File: config.mk
export PLATFORM = asap7
export DESIGN_NAME = addru_pipe_redundant_flat
export DESIGN_NICKNAME = d
export VERILOG_FILES = /design/src/rtl/addru_pipe_redundant_pkg.sv /design/src/rtl/addru_pipe_redundant_if.sv /design/src/rtl/addru_pipe_redundant_seg.sv /design/src/rtl/addru_pipe_redundant.sv /design/src/flat_wrapper.sv
export SDC_FILE = /design/constraint.sdc
export NUM_CORES = 1
export LEC_CHECK = 0
export BUFFER_PORTS_ARGS = -buffer_cell BUFx2_ASAP7_75t_R
export CAP_MARGIN = 5
export CORE_MARGIN = 2.5
export CORE_UTILIZATION = 43
export CORNER = BC
export CTS_CLUSTER_DIAMETER = 5
export DETAILED_ROUTE_END_ITERATION = 10
export PLACE_DENSITY = 0.68
export SLEW_MARGIN = 10
export SYNTH_ARGS = -nofsm -noshare
export SYNTH_HDL_FRONTEND = slang
export SYNTH_HIERARCHICAL = 1
export SYNTH_MINIMUM_KEEP_SIZE = 0
export SYNTH_SLANG_ARGS = --single-unit
File: constraint.sdc
# times in ps, capacitances in fF
create_clock -name clk -period 390 [get_ports clk]
set_clock_uncertainty 15 [all_clocks]
set_input_delay 78 -clock clk [delete_from_list [all_inputs] [get_ports clk]]
set_output_delay 78 -clock clk [all_outputs]
set_load 2 [all_outputs]
File: src/rtl/addru_pipe_redundant_pkg.sv
// Shared types and helpers for the redundant pipelined adder: the per-stage
// result record, the redundancy modes and the bitwise majority voter.
package addru_pkg;

  // Upper bound on SEG_W; seg_res_t carries a zero-padded segment.
  localparam int SEG_MAX = 16;

  localparam int REPL_NONE = 1;
  localparam int REPL_DMR  = 2;
  localparam int REPL_TMR  = 3;

  typedef struct packed {
    logic               carry;
    logic [SEG_MAX-1:0] s;
  } seg_res_t;

  function automatic logic maj3(input logic x, input logic y, input logic z);
    return (x & y) | (x & z) | (y & z);
  endfunction

endpackage

File: src/rtl/addru_pipe_redundant_if.sv
// Stream bus of the redundant adder: operand input, result output, fault
// injection and error bookkeeping.
interface addru_pipe_redundant_if #(
  parameter int WIDTH     = 8,
  parameter int ERR_CNT_W = 8
);
  // Handshake: a beat moves on a rising edge where valid && ready. The producer
  // holds valid and its data stable until that edge; ready may depend on the
  // consumer's state but never on valid of the same side.
  logic                 in_valid;
  logic                 in_ready;
  logic [WIDTH-1:0]     a;
  logic [WIDTH-1:0]     b;
  logic                 inj_en;
  logic [WIDTH-1:0]     inj_mask;
  logic                 out_valid;
  logic                 out_ready;
  logic [WIDTH:0]       sum;
  logic                 out_err;
  logic                 out_fixed;
  logic                 err_sticky;
  logic [ERR_CNT_W-1:0] err_count;
  logic                 err_clr;

  modport master (
    output in_valid, a, b, inj_en, inj_mask, out_ready, err_clr,
    input  in_ready, out_valid, sum, out_err, out_fixed, err_sticky, err_count
  );

  modport slave (
    input  in_valid, a, b, inj_en, inj_mask, out_ready, err_clr,
    output in_ready, out_valid, sum, out_err, out_fixed, err_sticky, err_count
  );
endinterface

File: src/rtl/addru_pipe_redundant_seg.sv
// One pipeline stage's replicated segment adders and the voter/comparator.
// Replica 0 takes the fault-injection mask; REPL is 1, 2 or 3.
module addru_seg_vote
  import addru_pkg::*;
#(
  parameter int SEG_W = 2,
  parameter int REPL  = 3
) (
  input  logic [SEG_W-1:0] a,
  input  logic [SEG_W-1:0] b,
  input  logic [SEG_W-1:0] mask,
  input  logic             cin,
  output seg_res_t         res,
  output logic             err
);

  logic [SEG_W:0] rep [REPL];
  logic [SEG_W:0] voted;

  always_comb begin
    for (int r = 0; r < REPL; r++) begin
      rep[r] = {1'b0, a} + {1'b0, b} + {{SEG_W{1'b0}}, cin};
    end
    rep[0] = rep[0] ^ {1'b0, mask};
  end

  if (REPL == REPL_TMR) begin : g_tmr
    always_comb begin
      voted = '0;
      for (int i = 0; i <= SEG_W; i++) begin
        voted[i] = maj3(rep[0][i], rep[1][i], rep[2][i]);
      end
    end
    assign err = (rep[0] != rep[1]) || (rep[1] != rep[2]);
  end else if (REPL == REPL_DMR) begin : g_dmr
    // Replica 1 never sees the injection mask, so it is the one forwarded.
    assign voted = rep[1];
    assign err   = (rep[0] != rep[1]);
  end else begin : g_plain
    assign voted = rep[0];
    assign err   = 1'b0;
  end

  always_comb begin
    res       = '0;
    res.carry = voted[SEG_W];
    res.s     = SEG_MAX'(voted[SEG_W-1:0]);
  end

endmodule

File: src/rtl/addru_pipe_redundant.sv
// Pipelined unsigned adder, SEG_W bits per stage, with replicated segments,
// per-result error tracking, a sticky error flag and a saturating error counter.
module addru_pipe_redundant
  import addru_pkg::*;
#(
  parameter int WIDTH     = 8,
  parameter int SEG_W     = 2,
  parameter int REPL      = 3,
  parameter int ERR_CNT_W = 8
) (
  input logic                   clk,
  input logic                   rst,
  addru_pipe_redundant_if.slave bus
);

  localparam int STAGES = WIDTH / SEG_W;

  logic adv;
  assign adv          = !bus.out_valid || bus.out_ready;
  assign bus.in_ready = adv;

  logic [WIDTH-1:0] a_r [STAGES], b_r [STAGES], m_r [STAGES], s_r [STAGES];
  logic             v_r [STAGES], c_r [STAGES], e_r [STAGES];

  logic [WIDTH-1:0] a_in [STAGES], b_in [STAGES], m_in [STAGES], s_in [STAGES];
  logic [WIDTH-1:0] s_nxt [STAGES];
  logic             v_in [STAGES], c_in [STAGES], e_in [STAGES];
  seg_res_t         res [STAGES];
  logic             seg_err [STAGES];

  // Stage 0 reads the bus directly; later stages read the previous register.
  always_comb begin
    a_in[0] = bus.a;
    b_in[0] = bus.b;
    m_in[0] = bus.inj_en ? bus.inj_mask : '0;
    s_in[0] = '0;
    c_in[0] = 1'b0;
    e_in[0] = 1'b0;
    v_in[0] = bus.in_valid;
    for (int k = 1; k < STAGES; k++) begin
      a_in[k] = a_r[k-1];
      b_in[k] = b_r[k-1];
      m_in[k] = m_r[k-1];
      s_in[k] = s_r[k-1];
      c_in[k] = c_r[k-1];
      e_in[k] = e_r[k-1];
      v_in[k] = v_r[k-1];
    end
  end

  for (genvar k = 0; k < STAGES; k++) begin : g_seg
    addru_seg_vote #(
      .SEG_W (SEG_W),
      .REPL  (REPL)
    ) u_seg (
      .a    (a_in[k][k*SEG_W +: SEG_W]),
      .b    (b_in[k][k*SEG_W +: SEG_W]),
      .mask (m_in[k][k*SEG_W +: SEG_W]),
      .cin  (c_in[k]),
      .res  (res[k]),
      .err  (seg_err[k])
    );
  end

  // Sum bits above the current segment are still zero, so OR merges it in.
  always_comb begin
    for (int k = 0; k < STAGES; k++) begin
      s_nxt[k] = s_in[k] | (WIDTH'(res[k].s) << (k * SEG_W));
    end
  end

  always_ff @(posedge clk) begin
    if (rst) begin
      for (int k = 0; k < STAGES; k++) begin
        v_r[k] <= 1'b0;
        a_r[k] <= '0;
        b_r[k] <= '0;
        m_r[k] <= '0;
        s_r[k] <= '0;
        c_r[k] <= 1'b0;
        e_r[k] <= 1'b0;
      end
    end else if (adv) begin
      for (int k = 0; k < STAGES; k++) begin
        v_r[k] <= v_in[k];
        a_r[k] <= a_in[k];
        b_r[k] <= b_in[k];
        m_r[k] <= m_in[k];
        s_r[k] <= s_nxt[k];
        c_r[k] <= res[k].carry;
        e_r[k] <= v_in[k] & (e_in[k] | seg_err[k]);
      end
    end
  end

  assign bus.out_valid = v_r[STAGES-1];
  assign bus.sum       = {c_r[STAGES-1], s_r[STAGES-1]};
  assign bus.out_err   = e_r[STAGES-1];
  assign bus.out_fixed = e_r[STAGES-1] && (REPL == REPL_TMR);

  logic                 xfer_err;
  logic                 sticky_r;
  logic [ERR_CNT_W-1:0] count_r;

  assign xfer_err = bus.out_valid && bus.out_ready && bus.out_err;

  always_ff @(posedge clk) begin
    if (rst || bus.err_clr) begin
      sticky_r <= 1'b0;
      count_r  <= '0;
    end else if (xfer_err) begin
      sticky_r <= 1'b1;
      if (count_r != '1) count_r <= count_r + 1'b1;
    end
  end

  assign bus.err_sticky = sticky_r;
  assign bus.err_count  = count_r;

endmodule

File: src/flat_wrapper.sv
// flat-port wrapper written by rule: the top's interface ports become plain ports
module addru_pipe_redundant_flat import addru_pkg::*;
#(
  parameter int WIDTH     = 8,
  parameter int SEG_W     = 2,
  parameter int REPL      = 3,
  parameter int ERR_CNT_W = 8
)
  (clk, rst, bus_in_valid, bus_a, bus_b, bus_inj_en, bus_inj_mask, bus_out_ready, bus_err_clr, bus_in_ready, bus_out_valid, bus_sum, bus_out_err, bus_out_fixed, bus_err_sticky, bus_err_count);
  addru_pipe_redundant_if #(.WIDTH(WIDTH), .ERR_CNT_W(ERR_CNT_W)) bus_i ();
  input logic clk;
  input logic rst;
  input wire logic [$bits(bus_i.in_valid)-1:0] bus_in_valid;
  input wire logic [$bits(bus_i.a)-1:0] bus_a;
  input wire logic [$bits(bus_i.b)-1:0] bus_b;
  input wire logic [$bits(bus_i.inj_en)-1:0] bus_inj_en;
  input wire logic [$bits(bus_i.inj_mask)-1:0] bus_inj_mask;
  input wire logic [$bits(bus_i.out_ready)-1:0] bus_out_ready;
  input wire logic [$bits(bus_i.err_clr)-1:0] bus_err_clr;
  output wire logic [$bits(bus_i.in_ready)-1:0] bus_in_ready;
  output wire logic [$bits(bus_i.out_valid)-1:0] bus_out_valid;
  output wire logic [$bits(bus_i.sum)-1:0] bus_sum;
  output wire logic [$bits(bus_i.out_err)-1:0] bus_out_err;
  output wire logic [$bits(bus_i.out_fixed)-1:0] bus_out_fixed;
  output wire logic [$bits(bus_i.err_sticky)-1:0] bus_err_sticky;
  output wire logic [$bits(bus_i.err_count)-1:0] bus_err_count;
  assign bus_i.in_valid = bus_in_valid;
  assign bus_i.a = bus_a;
  assign bus_i.b = bus_b;
  assign bus_i.inj_en = bus_inj_en;
  assign bus_i.inj_mask = bus_inj_mask;
  assign bus_i.out_ready = bus_out_ready;
  assign bus_i.err_clr = bus_err_clr;
  assign bus_in_ready = bus_i.in_ready;
  assign bus_out_valid = bus_i.out_valid;
  assign bus_sum = bus_i.sum;
  assign bus_out_err = bus_i.out_err;
  assign bus_out_fixed = bus_i.out_fixed;
  assign bus_err_sticky = bus_i.err_sticky;
  assign bus_err_count = bus_i.err_count;
  addru_pipe_redundant #(.WIDTH(WIDTH), .SEG_W(SEG_W), .REPL(REPL), .ERR_CNT_W(ERR_CNT_W)) u_core (.clk(clk), .rst(rst), .bus(bus_i));
endmodule
Word level (Yosys, flattened, before mapping)
Memory sizes are Yosys's and may differ from the RTL's.
Index checks and enable logic that the tools add are counted.
- $add $sub $neg: 8
- equal/unequal tests: 5
- muxes and demuxes: 34
- bitwise operators: 66
- reduce and logical (&&, ||, !) cells: 6
- operator list (operator ; count):
    $mux 8 ; 17
    $or 1x1->1 ; 43
    $mux 1 ; 17
    $and 1x1->1 ; 16
    $add 2x2->3 ; 4
    $ne 3x3->1 ; 4
    $xor 3x2->3 ; 4
    $add 3x1->3 ; 3
    $add 8x1->8 const B ; 1
    $ne 8x8->1 const B ; 1
    $or 8x4->8 ; 1
    $or 8x6->8 ; 1
    $or 8x8->8 ; 1
    $logic_and 1x1->1 ; 2
    $logic_or 1x1->1 ; 2
    $reduce_and 2->1 ; 1
    $logic_not 1->1 ; 1
- bits in registers: 9
- memory bits (writable): 140
- input port bits: 30
- logic and storage cells: 128
- memories: 7
- memories (memory ; words ; width ; rd ports ; clocked after Yosys merged registers in ; wr ports ; line ; RTL):
    u_core.a_r ; 4 ; 8 ; 3 ; 0 ; 4 ; addru_pipe_redundant.sv:22 ; logic [WIDTH-1:0] a_r [STAGES], b_r [STAGES], m_r [STAGES], s_r [STAGES];
    u_core.b_r ; 4 ; 8 ; 3 ; 0 ; 4 ; addru_pipe_redundant.sv:22 ;
    u_core.m_r ; 4 ; 8 ; 3 ; 0 ; 4 ; addru_pipe_redundant.sv:22 ;
    u_core.s_r ; 4 ; 8 ; 4 ; 0 ; 4 ; addru_pipe_redundant.sv:22 ;
    u_core.c_r ; 4 ; 1 ; 4 ; 0 ; 4 ; addru_pipe_redundant.sv:23 ; logic v_r [STAGES], c_r [STAGES], e_r [STAGES];
    u_core.e_r ; 4 ; 1 ; 4 ; 0 ; 4 ; addru_pipe_redundant.sv:23 ;
    1 more memories ; n/a ; n/a ; n/a ; n/a ; n/a ; n/a ;

Logic depth before layout (Yosys ltp)
Gate-level depths: netlist of run 1.
An unclocked memory read counts as a cell.
- word-level depth: 8
- gate-level depth with buffers: 7
- depth with buffers taken out: 7

Hierarchy
Netlist of run 1, hierarchy kept.
- modules (own cells, without submodules) (module ; instances ; cells each ; area an instance (um^2)):
    addru_pipe_redundant ; 1 ; 390 ; 52.328
    addru_seg_vote ; 4 ; 22 ; 1.822

Worst setup path after synthesis of run 1
Ideal clock, no wire load.
- path type: input port to output port
- start point: input bus_out_ready
- end point: output bus_in_ready
- arrival: 142.1 ps
- required time: 297.0 ps
- slack: 154.9 ps
- cell stages on the path: 4
- buffers on the path: 2
- cell sequence: BUFx4f > NOR2x2 > INVx2 > BUFx2
- longest elaborated chain between the ends: 1
- RTL lines (element ; line ; RTL):
    from (decl) ; flat_wrapper.sv:18 ; input wire logic [$bits(bus_i.out_ready)-1:0] bus_out_ready;
    $logic_or 1x1->1 ; addru_pipe_redundant.sv:19 ; assign adv = !bus.out_valid || bus.out_ready;
    to (decl) ; flat_wrapper.sv:20 ; output wire logic [$bits(bus_i.in_ready)-1:0] bus_in_ready;
Every way passes these cells.

==> metrics, run 1 <==
run status completed; core area around 130 um2; First DRT Iteration DRCs between 100 and 150; Hold Buf Count CTS 0; first-pass GRT wire length roughly 1500 um; Vias/cell a little over 6; Clk pin slew, worst setup/hold paths 20 ps; type of element launching the critical path flip-flop; row count between 40 and 50; # DRC 0; share of post-route cells with drive strength above 1 between 40% and 50%; via count roughly 3400; vias in the first global route 3252; Detailed Route WL 925 um; VDD IR-drop max 0.00306 V; synthesis-to-finish area growth 9.95%; Port Buffers between 50 and 60; reg2reg start u_core/v_r[3]$_DFFE_PP_; worst-case reg-to-reg path depth 4; Worst setup EP type output pin; Initial Util 44.7%; WHS between 20 and 30 ps; relative slew slack a little under half; syn_area_per_cell roughly 0.13 um2; # IOs 52; Die Span Y about 16 um; clock buffer depth 2; CTS tree built; Max-cap violations 0; Slew Viols, Final 0; Crit Reg-Reg Endpoint u_core/c_r[0]$_SDFFCE_PN0P_; yosys warns 37; FMAX about 3500 MHz; fin crit share roughly three quarters; worst min-delay path category in2reg; Critical Path AT about 200 ps; Remaining Overflow, GRT 0; largest net degree at the start of global routing 79; WP data required ~300 ps; GRT Util Overall under 10%; Synth Cell Area 56.4 um2; sequential cell area roughly 26 um2; antenna fix cells 0; nets a little over 500; Final ANT Viol Nets 0; Power Dens Cells between 10000 and 15000 nW/um2; Hold Violations, Final 0; H-tree depth 3; DR pass1 iterations 4; min cycle time layout around 290 ps; Leakage 0.0394 uW; Syn Inst Count 434; setup_tns 0 ps; area of the multi-input gates ~23 um2; post-cts gate resize count 0; Skew-Pair Late Insertion Delay 48 ps; die area about 270 um2; Avg WL per Cell roughly 1.7 um; R2R Setup Slk around 170 ps; Worst Hold Path EP u_core/m_r[0][2]$_SDFFCE_PN0P_; Crit Path Class reg2out; worst-path fanout max 31; Die W around 16 um; global placement routability congestion approximately 0.50; Layout fillers 658; clk sinks 89; unrepaired setup endpoints after global routing false; # setup viols final 0; Worst Hold Depth 2; placed wire-length estimate ~650 um; postcts setup bufs 0; Slew @ Worst Pin 170 ps; CTS Buf Count 9; CTS root buf BUFx4; hold path start bus_inj_mask[2]
==> through the flow <==
stage | power, uW | cells | utilization (%) | cell area (um2) | setup slack, ps
floorplan | 460 | 442 | - | 56.8 | 155
global placement | 471 | 540 | 47.8 | 60.3 | 114
detailed placement | 472 | 540 | 47.8 | 60.3 | 114
CTS | 680 | 555 | 49.2 | 62.0 | 107
global route | 694 | 555 | 49.2 | 62.0 | 93.1
finish | 675 | 555 | 49.2 | 62.0 | 102
==> routing by layer <==
metal / track usage [%] / wire [um] / share of wire, %
M2: 9.31 / 386 / 42
M3: 7.57 / 397 / 43
M4: 3.32 / 113 / 12
M5: 1.04 / 28 / 3.0
M6: 0 / 0 / 0
M7: 0 / 0 / 0
==> sequential cells by signal (all words and copies together), names as in the netlist <==
register / cells
u_core/s_r: 32
u_core/a_r: 12
u_core/b_r: 12
u_core/m_r: 12
u_core/bus.err_count: 8
u_core/c_r: 4
u_core/e_r: 4
u_core/v_r: 4
u_core/bus.err_sticky: 1
==> how the worst max path moves through the flow <==
stage                               to  depth (start not counted)               startpoint
final                     bus_in_ready                          3  u_core/v_r[3]$_DFFE_PP_
after global routing      bus_in_ready                          3  u_core/v_r[3]$_DFFE_PP_
after CTS                 bus_in_ready                          3  u_core/v_r[3]$_DFFE_PP_
after detailed placement  bus_in_ready                          4            bus_out_ready
after global placement    bus_in_ready                          4            bus_out_ready
after floorplan           bus_in_ready                          4            bus_out_ready
==> cells in the final DEF (no fill, tap or decap), types with 3 or more instances in the layout <==
cell type and count:
INVx1 91, OR3x1 15, NAND2x1 38, OA211x2 74
NOR2x1 5, BUFx4 9, TIELOx1 13, OR4x1 4
OA21x2 6, FAx1 8, DFFHQNx1 89, BUFx2 52
AND2x2 12, OR2x2 20, AO32x1 7, AND3x1 3
OR2x6 4
==> critical path, stage by stage (launching register included) <==
cell and delay, ps:
DFFHQNx1 52, NOR2x2 15, INVx2 36, BUFx2 29
==> layout make-up <==
cell class	count	area share, %
Multi-Input combinational cell	209	37.3
Tap cell	82	3.86
Tie cell	13	0.917
Clock buffer	12	2.35
Timing Repair Buffer	55	6.75
Sequential cell	89	41.8
Clock inverter	3	0.447
Inverter	92	6.51
==> power breakdown <==
group / internal [uW] / switching [uW] / leakage [uW]
Clock: 98.5 / 118 / 0.00140
Combinational: 47.5 / 37.8 / 0.0236
Sequential: 365 / 8.77 / 0.0144
Total: 511 / 164 / 0.0394
Note: power is estimated with default switching activity, not from simulation.
==> run 2, diff against run 1 <==
ABC_AREA = 1   (was default)
PLACE_DENSITY = 0.69   (was 0.68)
clock period = 280 ps   (was 390 ps; I/O delays follow)
==> run 2 against run 1 <==
First-iteration DRC count decreased by 67%; utilization decreased by 0.70 points; synthesized cell count shrank 7.4%; synthesized area is 3.0% lower.
==> metrics, run 2 <==
fin crit share 75.8%; largest register by flop count u_core/s_r; yosys warns 37 (unchanged); FMAX ~4700 MHz; Die W 16.3 um (-1.1%); crit path launch u_core/v_r[3]$_DFFE_PP_; most common cell after layout, fill and taps aside INVx1; WP data required 209 ps (-88 ps); Critical Path AT 141 ps (-54 ps); Hold Violations, Final 0 (unchanged); Avg WL per Cell 1.56 um (-6.4%); run status completed; # DRC 0 (unchanged); hold path start bus_inj_mask[3]; Worst setup EP type output pin; first-pass GRT wire length 1350 um (-11%); die area 265 um2 (-2.1%); relative slew slack 52.2% (+5.4 points); Syn Inst Count 402 (-7.4%); vias in the first global route 2876 (-12%); Power Dens Cells 14700 nW/um2 (+35%); Port Buffers 51 (unchanged); Vias/cell 5.58 (-9.0%); share of post-route cells with drive strength above 1 40.2% (-0.37 points); max reg flops 32 (unchanged); clock buffer depth 2 (unchanged); row count 41 (unchanged); postcts setup bufs 0 (unchanged); Clk pin slew, worst setup/hold paths 18 ps (-2 ps); clk sinks 89 (unchanged); via count 2940 (-14%); fin util 48.5% (-0.70 points); Leakage 0.0347 uW (-12%); setup_tns 0 ps (unchanged); WP buf/inv 2 (unchanged); CP Cell Sequence NOR2x2, INVx1, BUFx2; worst-path fanout max 3 (-90%); largest net degree at the start of global routing 80 (+1.3%); nets 482 (-4.9%); # setup viols final 0 (unchanged); CTS root buf BUFx4; Detailed Route WL 822 um (-11%); most frequent cells in the layout 109 x INVx1, 89 x DFFHQNx1, 65 x AO22x2, 52 x BUFx2, 16 x OA21x2; Skew-Pair Late Insertion Delay 47 ps (about the same); CP max stage cell DFFHQNx1; # IOs 52 (unchanged); CTS tree built; CTS Buf Count 9 (unchanged); syn_area_per_cell 0.136 um2 (+4.7%); Slew Viols, Final 0 (unchanged); core area 124 um2 (-1.4%); unrepaired setup endpoints after global routing false; synthesis-to-finish area growth 10.2%; Final ANT Viol Nets 0 (unchanged); worst min-delay path category in2reg; Slew @ Worst Pin 153 ps (-17.3 ps); GRT Util Overall 3.92% (-0.38 points); DR pass1 iterations 2 (-2); VDD IR-drop max 0.00678 V (+120%); reg2reg start u_core/v_r[3]$_DFFE_PP_; Crit path largest cell delay 51 ps (-2 ps); First DRT Iteration DRCs 34 (-67%); type of element launching the critical path flip-flop; antenna fix cells 0 (unchanged); Crit Path Class reg2out; post-cts gate resize count 0 (unchanged); Die Span Y 16.3 um (-1.1%); min cycle time layout between 200 and 250 ps; global placement routability congestion 0.495 (-1.5%); Synth Cell Area 54.7 um2 (-3.0%); placed wire-length estimate 598 um (-7.3%); CP delay by family, top flip-flops; Hold Buf Count CTS 0 (unchanged); Max-cap violations 0 (unchanged); Remaining Overflow, GRT 0 (unchanged); Layout fillers 628 (-4.6%); Initial Util 44.0% (-0.71 points); H-tree depth 3 (unchanged)
run 2: power by group:
part           switching [uW]  total (uW)  leakage [uW]  internal, uW
logic                    47.6        96.2        0.0190          48.6
registers                6.63         508        0.0144           501
clock network             155         285       0.00127           129
total                     210         889        0.0347           679
run 2: area by class of cell:
type                            count  area [um2]  area share, %
Tap cell                           82        2.39           3.97
Clock buffer                       10        1.36           2.25
Multi-Input combinational cell    157        20.4           33.9
Timing Repair Buffer               53        3.94           6.53
Tie cell                           13       0.569          0.943
Inverter                          121        5.48           9.10
Sequential cell                    89        26.0           43.1
Clock inverter                      2       0.175          0.290
run 2: worst paths after layout:
check | depth (start not counted) | slack [ps] | end
max | 3 | 68 | bus_in_ready
min | 2 | 4 | u_core/m_r[0][3]$_SDFFCE_PN0P_
max reg2reg | 5 | 71 | u_core/s_r[2][4]$_SDFFCE_PN0P_
min reg2reg | 1 | 24 | u_core/e_r[3]$_DFFE_PP_
run 2: per-layer routing:
| layer | part of all wire [%] | vias up | track usage (%) | wire length, um |
|---|---|---|---|---|
| M1 | - | 1281 | - | - |
| M2 | 44 | 1520 | 8.85 | 359 |
| M3 | 43 | 90 | 6.65 | 351 |
| M4 | 6.1 | 49 | 1.35 | 50 |
| M5 | 7.3 | 0 | 2.56 | 60 |
| M6 | 0 | 0 | 0 | 0 |
| M7 | 0 | - | 0 | 0 |
run 2: through the flow:
step	worst slack (ps)	area, um2	total power (uW)	instances	hold slack [ps]
after floorplan	114	55.1	608	410	22.2
after detailed placement	70.8	58.7	621	514	23.5
final	67.7	60.3	889	527	4.49
after CTS	65.3	60.2	895	526	2.26
after global routing	60.6	60.3	912	527	1.19
after global placement	69.7	58.7	620	514	23.4
